`src/rtl/imem_dmem_bus_arbiter.sv`:
```
// Three-way memory bus arbiter (dcache > icache > prefetch) with a tag-owner table for routing returns.
// Optional prefetch aging (promotes p over i after STARVE_LIMIT denials): define MEM_ARB_PREFETCH_AGE_EN.
module imem_dmem_bus_arbiter #(
  parameter int NUM_TAGS     = 16,
  parameter int STARVE_LIMIT = 8
) (
  input  logic        clock,
  input  logic        reset,
  input  logic        nuke,
  input  logic [1:0]  d_command,
  input  logic [63:0] d_addr,
  input  logic [63:0] d_data,
  input  logic [1:0]  d_size,
  input  logic [1:0]  i_command,
  input  logic [63:0] i_addr,
  input  logic [1:0]  p_command,
  input  logic [63:0] p_addr,
  input  logic [3:0]  mem2proc_response,
  input  logic [63:0] mem2proc_data,
  input  logic [3:0]  mem2proc_tag,
  output logic [1:0]  proc2mem_command,
  output logic [63:0] proc2mem_addr,
  output logic [63:0] proc2mem_data,
  output logic [1:0]  proc2mem_size,
  output logic [3:0]  d_response,
  output logic [3:0]  i_response,
  output logic [3:0]  p_response,
  output logic        d_rd_valid,
  output logic        i_rd_valid,
  output logic        p_rd_valid,
  output logic [63:0] rd_data,
  output logic [3:0]  rd_tag,
  output logic [4:0]  outstanding_cnt
);

  localparam logic [1:0] BUS_NONE    = 2'd0;
  localparam logic [1:0] BUS_STORE   = 2'd2;
  localparam logic [1:0] SIZE_DOUBLE = 2'd3;

  localparam logic [1:0] OWN_D  = 2'd0;
  localparam logic [1:0] OWN_I  = 2'd1;
  localparam logic [1:0] OWN_P  = 2'd2;
  localparam logic [1:0] OWN_ST = 2'd3;

  localparam logic [3:0] STARVE_MAX = 4'(STARVE_LIMIT);

  typedef enum logic [1:0] {GNT_NONE, GNT_D, GNT_I, GNT_P} grant_e;

  grant_e     grant;
  logic       d_req, i_req, p_req, p_promote, accept;
  logic [1:0] win_owner;
  logic [3:0] starve_cnt;

  assign d_req = (d_command != BUS_NONE);
  assign i_req = (i_command != BUS_NONE) && !nuke;
  assign p_req = (p_command != BUS_NONE) && !nuke;

  assign p_promote = (starve_cnt == STARVE_MAX);

  always_comb begin
    grant = GNT_NONE;
    if (d_req)                  grant = GNT_D;
    else if (p_promote && p_req) grant = GNT_P;
    else if (i_req)             grant = GNT_I;
    else if (p_req)             grant = GNT_P;
  end

  always_comb begin
    proc2mem_command = BUS_NONE;
    proc2mem_addr    = 64'd0;
    proc2mem_data    = 64'd0;
    proc2mem_size    = 2'd0;
    win_owner        = OWN_D;
    case (grant)
      GNT_D: begin
        proc2mem_command = d_command;
        proc2mem_addr    = d_addr;
        proc2mem_data    = d_data;
        proc2mem_size    = d_size;
        win_owner        = (d_command == BUS_STORE) ? OWN_ST : OWN_D;
      end
      GNT_I: begin
        proc2mem_command = i_command;
        proc2mem_addr    = i_addr;
        proc2mem_size    = SIZE_DOUBLE;
        win_owner        = OWN_I;
      end
      GNT_P: begin
        proc2mem_command = p_command;
        proc2mem_addr    = p_addr;
        proc2mem_size    = SIZE_DOUBLE;
        win_owner        = OWN_P;
      end
      default: ;
    endcase
  end

  assign accept     = (grant != GNT_NONE) && (mem2proc_response != 4'd0);
  assign d_response = (grant == GNT_D) ? mem2proc_response : 4'd0;
  assign i_response = (grant == GNT_I) ? mem2proc_response : 4'd0;
  assign p_response = (grant == GNT_P) ? mem2proc_response : 4'd0;

`ifdef MEM_ARB_PREFETCH_AGE_EN
  logic [3:0] starve_q, starve_d;

  always_comb begin
    starve_d = starve_q;
    if ((p_command == BUS_NONE) || (accept && (grant == GNT_P))) starve_d = 4'd0;
    else if (starve_q != STARVE_MAX)                             starve_d = starve_q + 4'd1;
  end

  always_ff @(posedge clock or negedge reset) begin
    if (!reset) starve_q <= 4'd0;
    else        starve_q <= starve_d;
  end

  assign starve_cnt = starve_q;
`else
  assign starve_cnt = 4'd0;
`endif

  logic [NUM_TAGS-1:0]      valid_q, valid_d, stale_q, stale_d;
  logic [NUM_TAGS-1:0][1:0] owner_q, owner_d;
  logic                     ret_hit, ret_live;
  logic [1:0]               ret_owner;

  assign ret_hit   = (mem2proc_tag != 4'd0) && valid_q[mem2proc_tag];
  assign ret_owner = owner_q[mem2proc_tag];
  assign ret_live  = ret_hit && !stale_q[mem2proc_tag] && (ret_owner != OWN_ST);

  // A set of the same tag in the cycle it returns overrides the clear.
  generate
    for (genvar gi = 0; gi < NUM_TAGS; gi++) begin : g_entry
      logic set_e, clr_e, nuke_e;
      assign set_e  = accept && (mem2proc_response == 4'(gi));
      assign clr_e  = ret_hit && (mem2proc_tag == 4'(gi));
      assign nuke_e = nuke && valid_q[gi] && ((owner_q[gi] == OWN_I) || (owner_q[gi] == OWN_P));
      assign valid_d[gi] = set_e | (valid_q[gi] & ~clr_e);
      assign owner_d[gi] = set_e ? win_owner : owner_q[gi];
      assign stale_d[gi] = (set_e | clr_e) ? 1'b0 : (stale_q[gi] | nuke_e);
    end
  endgenerate

  logic [4:0] cnt_d;
  always_comb begin
    cnt_d = 5'd0;
    for (int k = 0; k < NUM_TAGS; k++) cnt_d = cnt_d + 5'(valid_d[k]);
  end

  logic        d_rd_valid_q, i_rd_valid_q, p_rd_valid_q;
  logic [63:0] rd_data_q;
  logic [3:0]  rd_tag_q;
  logic [4:0]  cnt_q;

  always_ff @(posedge clock or negedge reset) begin
    if (!reset) begin
      valid_q      <= '0;
      stale_q      <= '0;
      owner_q      <= '0;
      d_rd_valid_q <= 1'b0;
      i_rd_valid_q <= 1'b0;
      p_rd_valid_q <= 1'b0;
      rd_data_q    <= 64'd0;
      rd_tag_q     <= 4'd0;
      cnt_q        <= 5'd0;
    end else begin
      valid_q      <= valid_d;
      stale_q      <= stale_d;
      owner_q      <= owner_d;
      d_rd_valid_q <= ret_live && (ret_owner == OWN_D);
      i_rd_valid_q <= ret_live && (ret_owner == OWN_I);
      p_rd_valid_q <= ret_live && (ret_owner == OWN_P);
      if (ret_live) begin
        rd_data_q <= mem2proc_data;
        rd_tag_q  <= mem2proc_tag;
      end
      cnt_q <= cnt_d;
    end
  end

  assign d_rd_valid      = d_rd_valid_q;
  assign i_rd_valid      = i_rd_valid_q;
  assign p_rd_valid      = p_rd_valid_q;
  assign rd_data         = rd_data_q;
  assign rd_tag          = rd_tag_q;
  assign outstanding_cnt = cnt_q;

endmodule

```
`config.mk`:
```
export PLATFORM = ihp-sg13g2
export DESIGN_NAME = imem_dmem_bus_arbiter
export DESIGN_NICKNAME = d
export VERILOG_FILES = /design/src/rtl/imem_dmem_bus_arbiter.sv
export SDC_FILE = /design/constraint.sdc
export NUM_CORES = 1
export LEC_CHECK = 0
export ABC_AREA = 0
export BUFFER_PORTS_ARGS = -buffer_cell sg13g2_buf_2
export CAP_MARGIN = 20
export CORE_MARGIN = 35
export CORE_UTILIZATION = 40
export CTS_CLUSTER_DIAMETER = 150
export DETAILED_ROUTE_END_ITERATION = 10
export PLACE_DENSITY = 0.74
export SYNTH_ARGS = -nofsm -noshare
export SYNTH_HDL_FRONTEND = slang
export SYNTH_SLANG_ARGS = --single-unit
```
`constraint.sdc`:
```
create_clock -name clock -period 4.5 [get_ports clock]
set_clock_uncertainty 0.15 [all_clocks]
set_input_delay 0.9 -clock clock [delete_from_list [all_inputs] [get_ports clock]]
set_output_delay 0.9 -clock clock [all_outputs]
set_load 0.03 [all_outputs]
```
## After elaboration in Yosys (flattened, before gate mapping)

Index checks and enable logic that the tools add are counted.
W data, S select, Z words.

| operators by class | value |
|---|---|
| equality and inequality tests | 69 |
| $add $sub $neg | 15 |
| multiplexer cells | 34 |
| reductions and logical operators | 101 |
| bitwise logic cells | 80 |
| order comparisons | 1 |

Operators with widths:

| operator | number |
|---|---|
| $pmux W64 S3 | 1 |
| $logic_and A1 B1 Y1 | 73 |
| $eq A4 B4 Y1 const B | 16 |
| $mux W64 | 1 |
| $add A5 B1 Y5 | 11 |
| $or A1 B1 Y1 | 48 |
| $eq A2 B2 Y1 const B | 20 |
| $eq A2 B1 Y1 const B | 18 |
| $eq A4 B3 Y1 const B | 8 |
| $mux W1 | 18 |
| $and A1 B1 Y1 | 16 |
| $eq A4 B2 Y1 const B | 4 |
| $logic_or A1 B1 Y1 | 16 |
| $not A1 Y1 | 16 |
| $mux W4 | 3 |
| $pmux W2 S3 | 2 |
| $mux W2 | 5 |
| $bmux W1 S4 | 2 |
| $bmux W2 S4 | 1 |
| $eq A4 B1 Y1 const B | 2 |
| $logic_not A4 Y1 | 2 |
| $reduce_bool A2 Y1 | 4 |
| $reduce_bool A4 Y1 | 2 |
| $add A4 B1 Y5 | 1 |
| other kinds (9) | 10 |

| word-level totals | value |
|---|---|
| register bits | 140 |
| output and inout port bits | 220 |

## Depth between registers and ports, before layout

Gate-level depths: netlist (run 1).

| logic depth | value |
|---|---|
| word-level depth | 24 |
| gate-level depth with buffers | 16 |

## Least setup slack after synthesis (run 1)

No wires, ideal clock.

| timing | value |
|---|---|
| path type | in2out |
| from | input port d_command[0] |
| to | output port proc2mem_addr[47] |
| cell stages on the path | 9 |
| setup slack | 1474 ps |
| buffers on the path | 5 |
| arrival | 1976 ps |
| cells stage by stage | or2_1 > buf_2 > buf_1 > nor3_1 > buf_1 > buf_1 > buf_1 > a22oi_1 > o21ai_1 |

| between the ends | value |
|---|---|
| cells in the longest elaborated chain, start to end | 4 |
| elaborated cells between the ends (all ways) | 6 |

RTL lines:

| item | line | source |
|---|---|---|
| start: declaration | 10 | `input logic [1:0] d_command,` |
| $reduce_bool A2 Y1 (*) | 54 | `assign d_req = (d_command != BUS_NONE);` |
| $mux W2 (*) | 62 | `if (d_req) grant = GNT_D;` |
| $eq A2 B2 Y1 / $eq A2 B1 Y1 (equally long branches) | 74 | `case (grant)` |
| $pmux W64 S3 (*) | 74 |  |
| end: declaration | 22 | `output logic [63:0] proc2mem_addr,` |

Mark *: on every way between the ends. The rest lies on a longest branch, timed or not.

## Worst setup path in the final report (run 1)

| timing | value |
|---|---|
| from | input port d_command[0] |
| to | output port proc2mem_addr[18] |

The elaborated chain is that of the path after synthesis.

==> flow_summary.yaml, run 1 <==
sta:
  rsz0062_at_grt: "no"
  whs_ns: 0.141
  fin_tns_setup_ns: 0
  hold_violations: 0
  maxSlewHeadroom: 0.807
  layout_setup_ws_ns: 1.04
  setup_viol: 0
  drv_fanout: 1
  fmax_mhz: 289
  fin_crit_ns: 3.46
  period_share: 0.768
  worstMarginPinSlew_ns: 0.483
  slew_violations: 0
detailed_routing:
  dr.pass1.iters: 4
  wire_per_inst_um: 42.9
  drt-initial-drc-count: 623
  ant_nets: 0
  vias_per_cell: 6.00
  via_count: 8973
  drcViolationCount: 0
  routed_wl_um: 64200
placement:
  io_buffer_count: 558
  place_hpwl_um: 56000
  gp_congestion: 0.791
  place_area_mm2: 0.0197
  place_inst: 1438
  dp_slack_ns: 1.02
floorplanning:
  rows: 49
  ios: 559
  die_area_mm2: 0.0682
  die_h_um: 261
  taps: 0
  fp.coreArea_mm2: 0.0354
  start_util: 0.413
  die_w_um: 261
worst_setup_path:
  slowest_stage: "nor3_1"
  setup.worst_path.start_class: "input port"
  crit_chain: "buf_2, or2_1, nor3_1, buf_2, buf_2, buf_1, a22oi_1, o21ai_1, buf_2"
  max_stage_delay_ns: 0.41
  crit_fanout: 8
  cp.arrival_ns: 2.41
  cpMostUsedCell: "buf_2"
  path_class: "input port to output pin"
  end_kind: "output pin"
  critPathRequiredTime_ns: 3.45
global_routing:
  grt.overflow.total: 0
  grt_first_pass_wirelength_um: 86000
  first_global_vias: 9247
  antenna_found_initial: 0
  grtUsageTotal: 0.119
  grt_max_degree: 17
clock_tree:
  postCtsSetupBuffers: 0
  insertion_delay_ns: 0.38
  cts.repair.resized: 0
  root_buffer: "buf_8"
  cts-buffers-inserted: 49
  clkSinkCount: 136
  hold_buffers: 0
  clk_pin_slew_worst_paths_ns: 0.02
  clk_path_buf_depth: 3
  cts_max_level: 5
  tritoncts: "done"
pwr:
  finalPower_mw: 5.96
  p_leak_nw: 1070
  powerDensity_mw_per_mm2: 281
  peakVddDrop_mv: 4.96
synth:
  synth_comb_area_leader: "multiplexers"
  syn-num-nets: 1205
  ys_warn_count: 1
  synth_compound_area_frac: 0.141
  synthCells: 866
  syn_area_per_cell_um2: 16.9
  synth-seq-cells: 136
  synth_mux_area_frac: 0.156
  yosys.area_share.xor_xnor: 0.0367
  synthSimpleGateAreaFrac: 0.132
  seq_area_frac_synth: 0.456
  synthDistinctLibCells: 33
  syn_area_mm2: 0.0146
run_status:
  violations: "max-fanout violations"
  status: "finished with violations"
finish:
  fin_cells: 1495
  fin_area_mm2: 0.0212
  finalNetCount: 1828
  drive_gt1_frac: 0.415
  syn2layout_area_growth_pct: 45.2
  n_fill_cell: 1810
  fin_util: 0.600
  num_antenna_cells: 0
flow_run:
  maxCapViolCount: 0
hold_path:
  hold_class: "register to register"
## power breakdown
part | total [mW] | switching [mW] | internal [mW]
Clock | 1.51 | 0.446 | 1.06
Sequential | 2.47 | 0.165 | 2.31
Combinational | 1.98 | 1.10 | 0.876
Total | 5.96 | 1.71 | 4.24
## cell type report
class                      instances  area (µm²)  share of cell area
timing repair buffer             645        5700               0.269
sequential                       136        6660               0.314
multi-input combinational        568        6830               0.322
inverter                          88         479              0.0226
clock inverter                     8        43.5             0.00205
clock buffer                      49        1500              0.0709
tie                                1        7.26            0.000342
## flip-flops by register name, indices dropped and copies added, names as in the netlist
signal           count
rd_data             64
p_rd_valid           1
d_rd_valid           1
valid_q             15
i_rd_valid           1
outstanding_cnt      5
rd_tag               4
owner_q             30
stale_q             15
## final timing paths
| check | startpoint | end | slack (ns) | depth (start not counted) |
|---|---|---|---|---|
| setup / recovery | d_command[0] | proc2mem_addr[18] | 1.04 | 9 |
| hold / removal | stale_q[13]$_DFF_PN0_ | stale_q[13]$_DFF_PN0_ | 0.14 | 2 |
| setup reg to reg | valid_q[13]$_DFF_PN0_ | outstanding_cnt[2]$_DFF_PN0_ | 2.34 | 11 |
| hold reg to reg | stale_q[13]$_DFF_PN0_ | stale_q[13]$_DFF_PN0_ | 0.14 | 2 |
| max in group asynchronous | reset | stale_q[11]$_DFF_PN0_ | 2.63 | 5 |
| min in group asynchronous | reset | rd_data[46]$_DFFE_PN0P_ | 0.61 | 1 |
## routing by layer
metal   track usage  routed length [µm]  vias up
Metal1            -                   -     4337
Metal2        0.255               28800     4303
Metal3        0.214               32000      311
Metal5      0.00340                 557        -
Metal4      0.00797                2800       22
## worst max-delay path: cells and delay by family
family | cells | cell delay, ns
AOI/OAI and AO/OA | 2 | 0.16
buffers and inverters | 5 | 0.79
and+or+nand+nor | 2 | 0.56
## cell usage in the layout, fill, tap and decap left out, drive strengths merged
cell type | synthesis | routed
inv | 88 | 96
xor2 | 20 | 20
nand3 | 15 | 15
nand2 | 26 | 26
a21o | 8 | 8
nor4 | 4 | 4
or2 | 10 | 10
a21oi | 21 | 21
buf | 73 | 694
o21ai | 92 | 92
nor2b | 13 | 13
a221oi | 12 | 12
nand3b | 1 | 1
tielo | 1 | 1
mux2 | 103 | 103
nor2 | 20 | 20
nand2b | 19 | 19
or4 | 3 | 3
and2 | 86 | 86
mux4 | 11 | 11
xnor2 | 17 | 17
dfrbpq | 136 | 136
a22oi | 70 | 70
nor3 | 16 | 16
and4 | 1 | 1
## logic make-up (layout without fill, tap and decap cells)
| logic type | Yosys count | in the layout |
|---|---|---|
| AOI/OAI and AO/OA | 203 | 203 |
| xor gates and xnor gates | 37 | 37 |
| buffers and inverters | 161 | 790 |
| DFF | 136 | 136 |
| muxes | 114 | 114 |
| other | 1 | 1 |
| and+or+nand+nor | 214 | 214 |
## synthesized netlist by cell type (all sizes together)
| master | instances | area, µm² |
|---|---|---|
| dfrbpq | 136 | 6660 |
| xnor2 | 17 | 247 |
| or4 | 3 | 43.5 |
| o21ai | 92 | 835 |
| nor2 | 20 | 145 |
| and2 | 86 | 780 |
| nand2b | 19 | 183 |
| tielo | 1 | 7.26 |
| nand3 | 15 | 136 |
| mux2 | 103 | 1870 |
| nand3b | 1 | 12.7 |
| nor2b | 13 | 118 |
| buf | 73 | 646 |
| a221oi | 12 | 174 |
| inv | 88 | 479 |
| and4 | 1 | 14.5 |
| a22oi | 70 | 759 |
| nor3 | 16 | 160 |
| xor2 | 20 | 290 |
| mux4 | 11 | 419 |
| a21o | 8 | 102 |
| nand2 | 26 | 196 |
| a21oi | 21 | 196 |
| or2 | 10 | 90.7 |
| nor4 | 4 | 54.4 |
(Power assumes the default switching activity.)
==> run 2, diff against run 1 <==
clock period = 3.3 ns   (was 4.5 ns; I/O delays follow)
==> run 2 against run 1 <==
- the run still ends with max-fanout violations unresolved
- combinational power grew 38%
- first-iteration DRC count grew 39%
- critical path depth is the same
- clock-buffer cell count is the same
- global-route usage is essentially flat
- routed wire length grew 0.85%
==> flow_summary.yaml, run 2 (synthesis results as in run 1) <==
global_routing:
  use_metal3: 0.213
  grtUsagemetal2: 0.255
  grt_max_degree: 17
  antenna_found_initial: 0
  first_global_vias: 9450
  grt.overflow.total: 0
  use_metal4: 0.0107
  grtUsageTotal: 0.120
  busiest_layer: "Metal2"
  grt_first_pass_wirelength_um: 86700
pwr:
  pwr-share-seq: 0.413
  swShare: 0.287
  power.switching_mw: 2.34
  powerDensity_mw_per_mm2: 380
  p_leak_nw: 1060
  p_int_mw: 5.82
  power_frac_comb: 0.336
  peakVddDrop_mv: 5.44
  clkPwrFrac: 0.251
worst_setup_path:
  end_kind: "output pin"
  reg2regPathDepth: 11
  setup.worst_path.start_class: "input port"
  critPathRequiredTime_ns: 2.49
  path_class: "input port to output pin"
  r2r_slack_ns: 1.12
  cpMostUsedCell: "buf_2"
  slowest_stage: "nor3_1"
  max_stage_delay_ns: 0.40
  timing.rr.start: "valid_q[13]$_DFF_PN0_"
  crit_fanout: 8
  r2r-end: "outstanding_cnt[2]$_DFF_PN0_"
  cp.arrival_ns: 2.26
  crit_chain: "buf_2, or2_1, buf_1, nor3_1, buf_2, buf_1, a22oi_1, o21ai_1, buf_2"
floorplanning:
  start_util: 0.413
  fp.coreArea_mm2: 0.0354
  die_h_um: 261
  rows: 49
  ios: 559
  taps: 0
  die_w_um: 261
  die_area_mm2: 0.0682
clock_tree:
  cts_max_level: 5
  insertion_delay_ns: 0.38
  postCtsSetupBuffers: 0
  tritoncts: "done"
  clk_pin_slew_worst_paths_ns: 0.02
  cts-buffers-inserted: 49
  hold_buffers: 0
  cts.repair.resized: 0
  root_buffer: "buf_8"
  clk_path_buf_depth: 3
  clkSinkCount: 136
hold_path:
  hold_path_end: "stale_q[7]$_DFF_PN0_"
  hold_class: "register to register"
  holdPathStages: 2
  min_from: "stale_q[7]$_DFF_PN0_"
sta:
  whs_ns: 0.145
  fmax_mhz: 325
  period_share: 0.931
  rsz0062_at_grt: "no"
  worstMarginPinSlew_ns: 0.449
  fin_tns_setup_ns: 0
  hold_violations: 0
  fin_crit_ns: 3.07
  slew_violations: 0
  maxSlewHeadroom: 0.821
  layout_setup_ws_ns: 0.227
  setup_viol: 0
  drv_fanout: 1
detailed_routing:
  drcViolationCount: 0
  routed_wl_um: 64800
  drt-initial-drc-count: 867
  ant_nets: 0
  vias_per_cell: 6.07
  wire_per_inst_um: 42.7
  dr.pass1.iters: 5
  via_count: 9214
placement:
  gp_congestion: 0.787
  place_hpwl_um: 56400
  place_area_mm2: 0.0199
  io_buffer_count: 558
  place_inst: 1461
  dp_slack_ns: 0.127
finish:
  fin_cells: 1518
  fin_area_mm2: 0.0214
  drive_gt1_frac: 0.413
  num_antenna_cells: 0
  most-common-layout-cells: "buf_2 (566), dfrbpq_1 (136), mux2_1 (103)"
  syn2layout_area_growth_pct: 46.7
  final_common_cell: "buf_2"
  largest_reg_flops: 64
  finalNetCount: 1851
flow_run:
  maxCapViolCount: 0
run_status:
  status: "finished with violations"
  violations: "max-fanout violations"
-- run 2: metal layers --
metal   vias to the layer above  routed length (µm)
Metal4                       46                3440
Metal5                        -                 836
Metal1                     4384                   -
Metal2                     4428               29000
Metal3                      356               31500
-- run 2: metrics by stage --
step / power [mW] / util
after detailed placement: 6.09 / 0.562
after CTS: 8.18 / 0.606
after global placement: 6.05 / 0.562
after global routing: 8.50 / 0.606
after floorplan: 5.09 / -
final: 8.16 / 0.606
-- run 2: worst max path at each step --
| stage | startpoint | endpoint | slack [ns] |
|---|---|---|---|
| after global routing | d_command[0] | proc2mem_addr[35] | 0.06 |
| after global placement | i_command[1] | outstanding_cnt[2]$_DFF_PN0_ | 0.19 |
| after detailed placement | i_command[1] | outstanding_cnt[2]$_DFF_PN0_ | 0.13 |
| after floorplan | i_command[1] | outstanding_cnt[2]$_DFF_PN0_ | 0.55 |
| after CTS | d_command[0] | proc2mem_addr[53] | 0.23 |
| final | d_command[0] | proc2mem_addr[53] | 0.23 |
-- run 2: layout make-up --
cell class,count,area (µm²)
Multi-Input combinational cell,568,6830
Timing Repair Buffer,668,5920
Clock buffer,49,1500
Clock inverter,8,43.5
Inverter,88,479
Sequential cell,136,6660
Tie cell,1,7.26
Fill cell,1803,13900
-- run 2: critical path, delay by kind of cell --
kind | cells | cell delay [ns]
buf+inv | 5 | 0.85
simple gates | 2 | 0.58
compound gates | 2 | 0.17
-- run 2: power groups by stage --
stage | Clock (mW) | Sequential, mW | Combinational, mW
final | 2.04 | 3.37 | 2.74
after global routing | 2.14 | 3.42 | 2.94
after CTS | 2.05 | 3.37 | 2.75
after detailed placement | 0 | 3.37 | 2.71
after global placement | 0 | 3.35 | 2.70
after floorplan | 0 | 3.75 | 1.34
==> run 3, diff against run 2 <==
==> constraint.sdc (replaced) <==
create_clock -name clock -period 3.3 [get_ports clock]
set_clock_uncertainty 0.15 [all_clocks]
set_input_delay 0.99 -clock clock [delete_from_list [all_inputs] [get_ports clock]]
set_output_delay 0.99 -clock clock [all_outputs]
set_load 0.03 [all_outputs]
==> run 3 against run 2 <==
- the flow still finishes with violations (max-fanout violations)
- clock power hardly changed
- flip-flop and latch count stayed put
- final cell count is 1.1% higher
- clock-buffer cell count stayed put
- routed wire length is 0.16% higher
- utilization is 0.35 points higher
- hold slack worse by 0.0041 ns
- sequential power hardly changed
- die area stayed put
- sequential share of layout area is 0.18 points lower
- critical endpoint is now proc2mem_addr[8]
- via count is 0.37% higher
- non-clock buffer count is 16 higher
==> flow_summary.yaml, run 3 (synthesis results as in run 1) <==
hold_path:
  holdPathStages: 2
  hold_path_end: "stale_q[14]$_DFF_PN0_"
  min_from: "stale_q[14]$_DFF_PN0_"
  hold_class: "register to register"
sta:
  fin_crit_ns: 3.21
  hold_violations: 0
  fin_tns_setup_ns: 0
  maxSlewHeadroom: 0.805
  whs_ns: 0.141
  slew_violations: 0
  drv_fanout: 1
  worstMarginPinSlew_ns: 0.489
  setup_viol: 0
  fmax_mhz: 311
  rsz0062_at_grt: "no"
  period_share: 0.974
worst_setup_path:
  crit_chain: "buf_2, or2_1, nor3_1, buf_2, buf_1, a22oi_1, o21ai_1, buf_2"
  path_class: "input port to output pin"
  end_kind: "output pin"
  slowest_stage: "buf_1"
  reg2regPathDepth: 13
  critPathRequiredTime_ns: 2.16
  cpMostUsedCell: "buf_2"
  crit_fanout: 8
  max_stage_delay_ns: 0.20
  cp.arrival_ns: 2.07
  setup.worst_path.start_class: "input port"
  r2r_slack_ns: 1.26
  timing.rr.start: "valid_q[7]$_DFF_PN0_"
  r2r-end: "outstanding_cnt[2]$_DFF_PN0_"
detailed_routing:
  vias_per_cell: 6.03
  wire_per_inst_um: 42.3
  wl_metal4_um: 3050
  drt-initial-drc-count: 616
  wl_metal3_um: 32200
  routed_wl_um: 64900
  dr.pass1.iters: 5
  drcViolationCount: 0
  via_count: 9248
  ant_nets: 0
  metal2_length_um: 29000
run_status:
  status: "finished with violations"
  violations: "max-fanout violations"
global_routing:
  grt.overflow.total: 0
  grt_first_pass_wirelength_um: 86600
  grtUsageTotal: 0.120
  first_global_vias: 9394
  grt_max_degree: 17
  antenna_found_initial: 0
floorplanning:
  fp.coreArea_mm2: 0.0354
  die_w_um: 261
  rows: 49
  die_h_um: 261
  start_util: 0.413
  ios: 559
  taps: 0
  die_area_mm2: 0.0682
finish:
  final_common_cell: "buf_2"
  num_antenna_cells: 0
  finalNetCount: 1867
  regArea_mm2: 0.00666
  syn2layout_area_growth_pct: 47.5
  fin_cells: 1534
  fin_area_mm2: 0.0216
  n_fill_cell: 1802
  multi_input_area_mm2: 0.00683
  most-common-layout-cells: "buf_2 (570), dfrbpq_1 (136), buf_1 (111)"
  drive_gt1_frac: 0.411
  largest_reg_flops: 64
clock_tree:
  clk_path_buf_depth: 3
  root_buffer: "buf_8"
  hold_buffers: 0
  clkSinkCount: 136
  tritoncts: "done"
  cts_max_level: 5
  clk_pin_slew_worst_paths_ns: 0.02
  cts-buffers-inserted: 49
  insertion_delay_ns: 0.37
flow_run:
  maxCapViolCount: 0
placement:
  gp_congestion: 0.802
  place_hpwl_um: 56700
  io_buffer_count: 558
  place_inst: 1477
  place_area_mm2: 0.0200
pwr:
  peakVddDrop_mv: 5.75
  p_leak_nw: 1050
  finalPower_mw: 8.22
  powerDensity_mw_per_mm2: 381
## run 3: cell count changes in the layout (fill, tap and decap cells not counted)
cell   previous run  this run
buf_4             2         0
buf_8            35        36
buf_1            98       111
buf_2           566       570
## run 3: metal layers
| layer | vias up | global-route usage | share of wire |
|---|---|---|---|
| Metal1 | 4425 | - | - |
| Metal2 | 4437 | 0.256 | 0.45 |
| Metal3 | 357 | 0.216 | 0.50 |
| Metal4 | 29 | 0.00790 | 0.047 |
| Metal5 | - | 0.00265 | 0.0090 |
## run 3: worst max path at each step
stage | start | endpoint | slack, ns | depth (start not counted)
2_1_floorplan | d_command[0] | proc2mem_addr[47] | 0.09 | 9
3_3_place_gp | i_command[1] | outstanding_cnt[2]$_DFF_PN0_ | 0.07 | 14
3_5_place_dp | i_command[1] | outstanding_cnt[2]$_DFF_PN0_ | -0.02 | 14
4_1_cts | d_command[0] | proc2mem_addr[57] | 0.08 | 8
5_1_grt | d_command[0] | proc2mem_addr[3] | 0.008 | 8
6_report | d_command[0] | proc2mem_addr[8] | 0.09 | 8
## run 3: what timing repair did
action	in CTS	in global routing
setup buffers	0	0
gates resized for setup	0	1
endpoints found under the setup margin	0	2
## run 3: cell type report
class,instances,share of cell area
flip-flops and latches,136,0.309
multi-input cells,568,0.317
repair buffers,684,0.280
clock inverters,8,0.00202
tie cells,1,0.000336
inverters,88,0.0222
clock buffers,49,0.0697
## run 3: worst max-delay path, delay by kind of cell
family,cells,cell delay (ns)
and+or+nand+nor,2,0.30
AOI/OAI and AO/OA,2,0.17
buffers and inverters,4,0.62
## run 3: metrics by stage
| stage | setup slack [ns] | utilization |
|---|---|---|
| global placement | 0.0700 | 0.566 |
| floorplan | 0.0936 | - |
| global route | 0.00823 | 0.610 |
| finish | 0.0865 | 0.610 |
| CTS | 0.0808 | 0.610 |
| detailed placement | -0.0163 | 0.566 |
## run 3: report_power, final
group	switching, mW	internal [mW]	total, mW
logic	1.54	1.27	2.81
registers	0.221	3.15	3.37
clock network	0.598	1.44	2.04
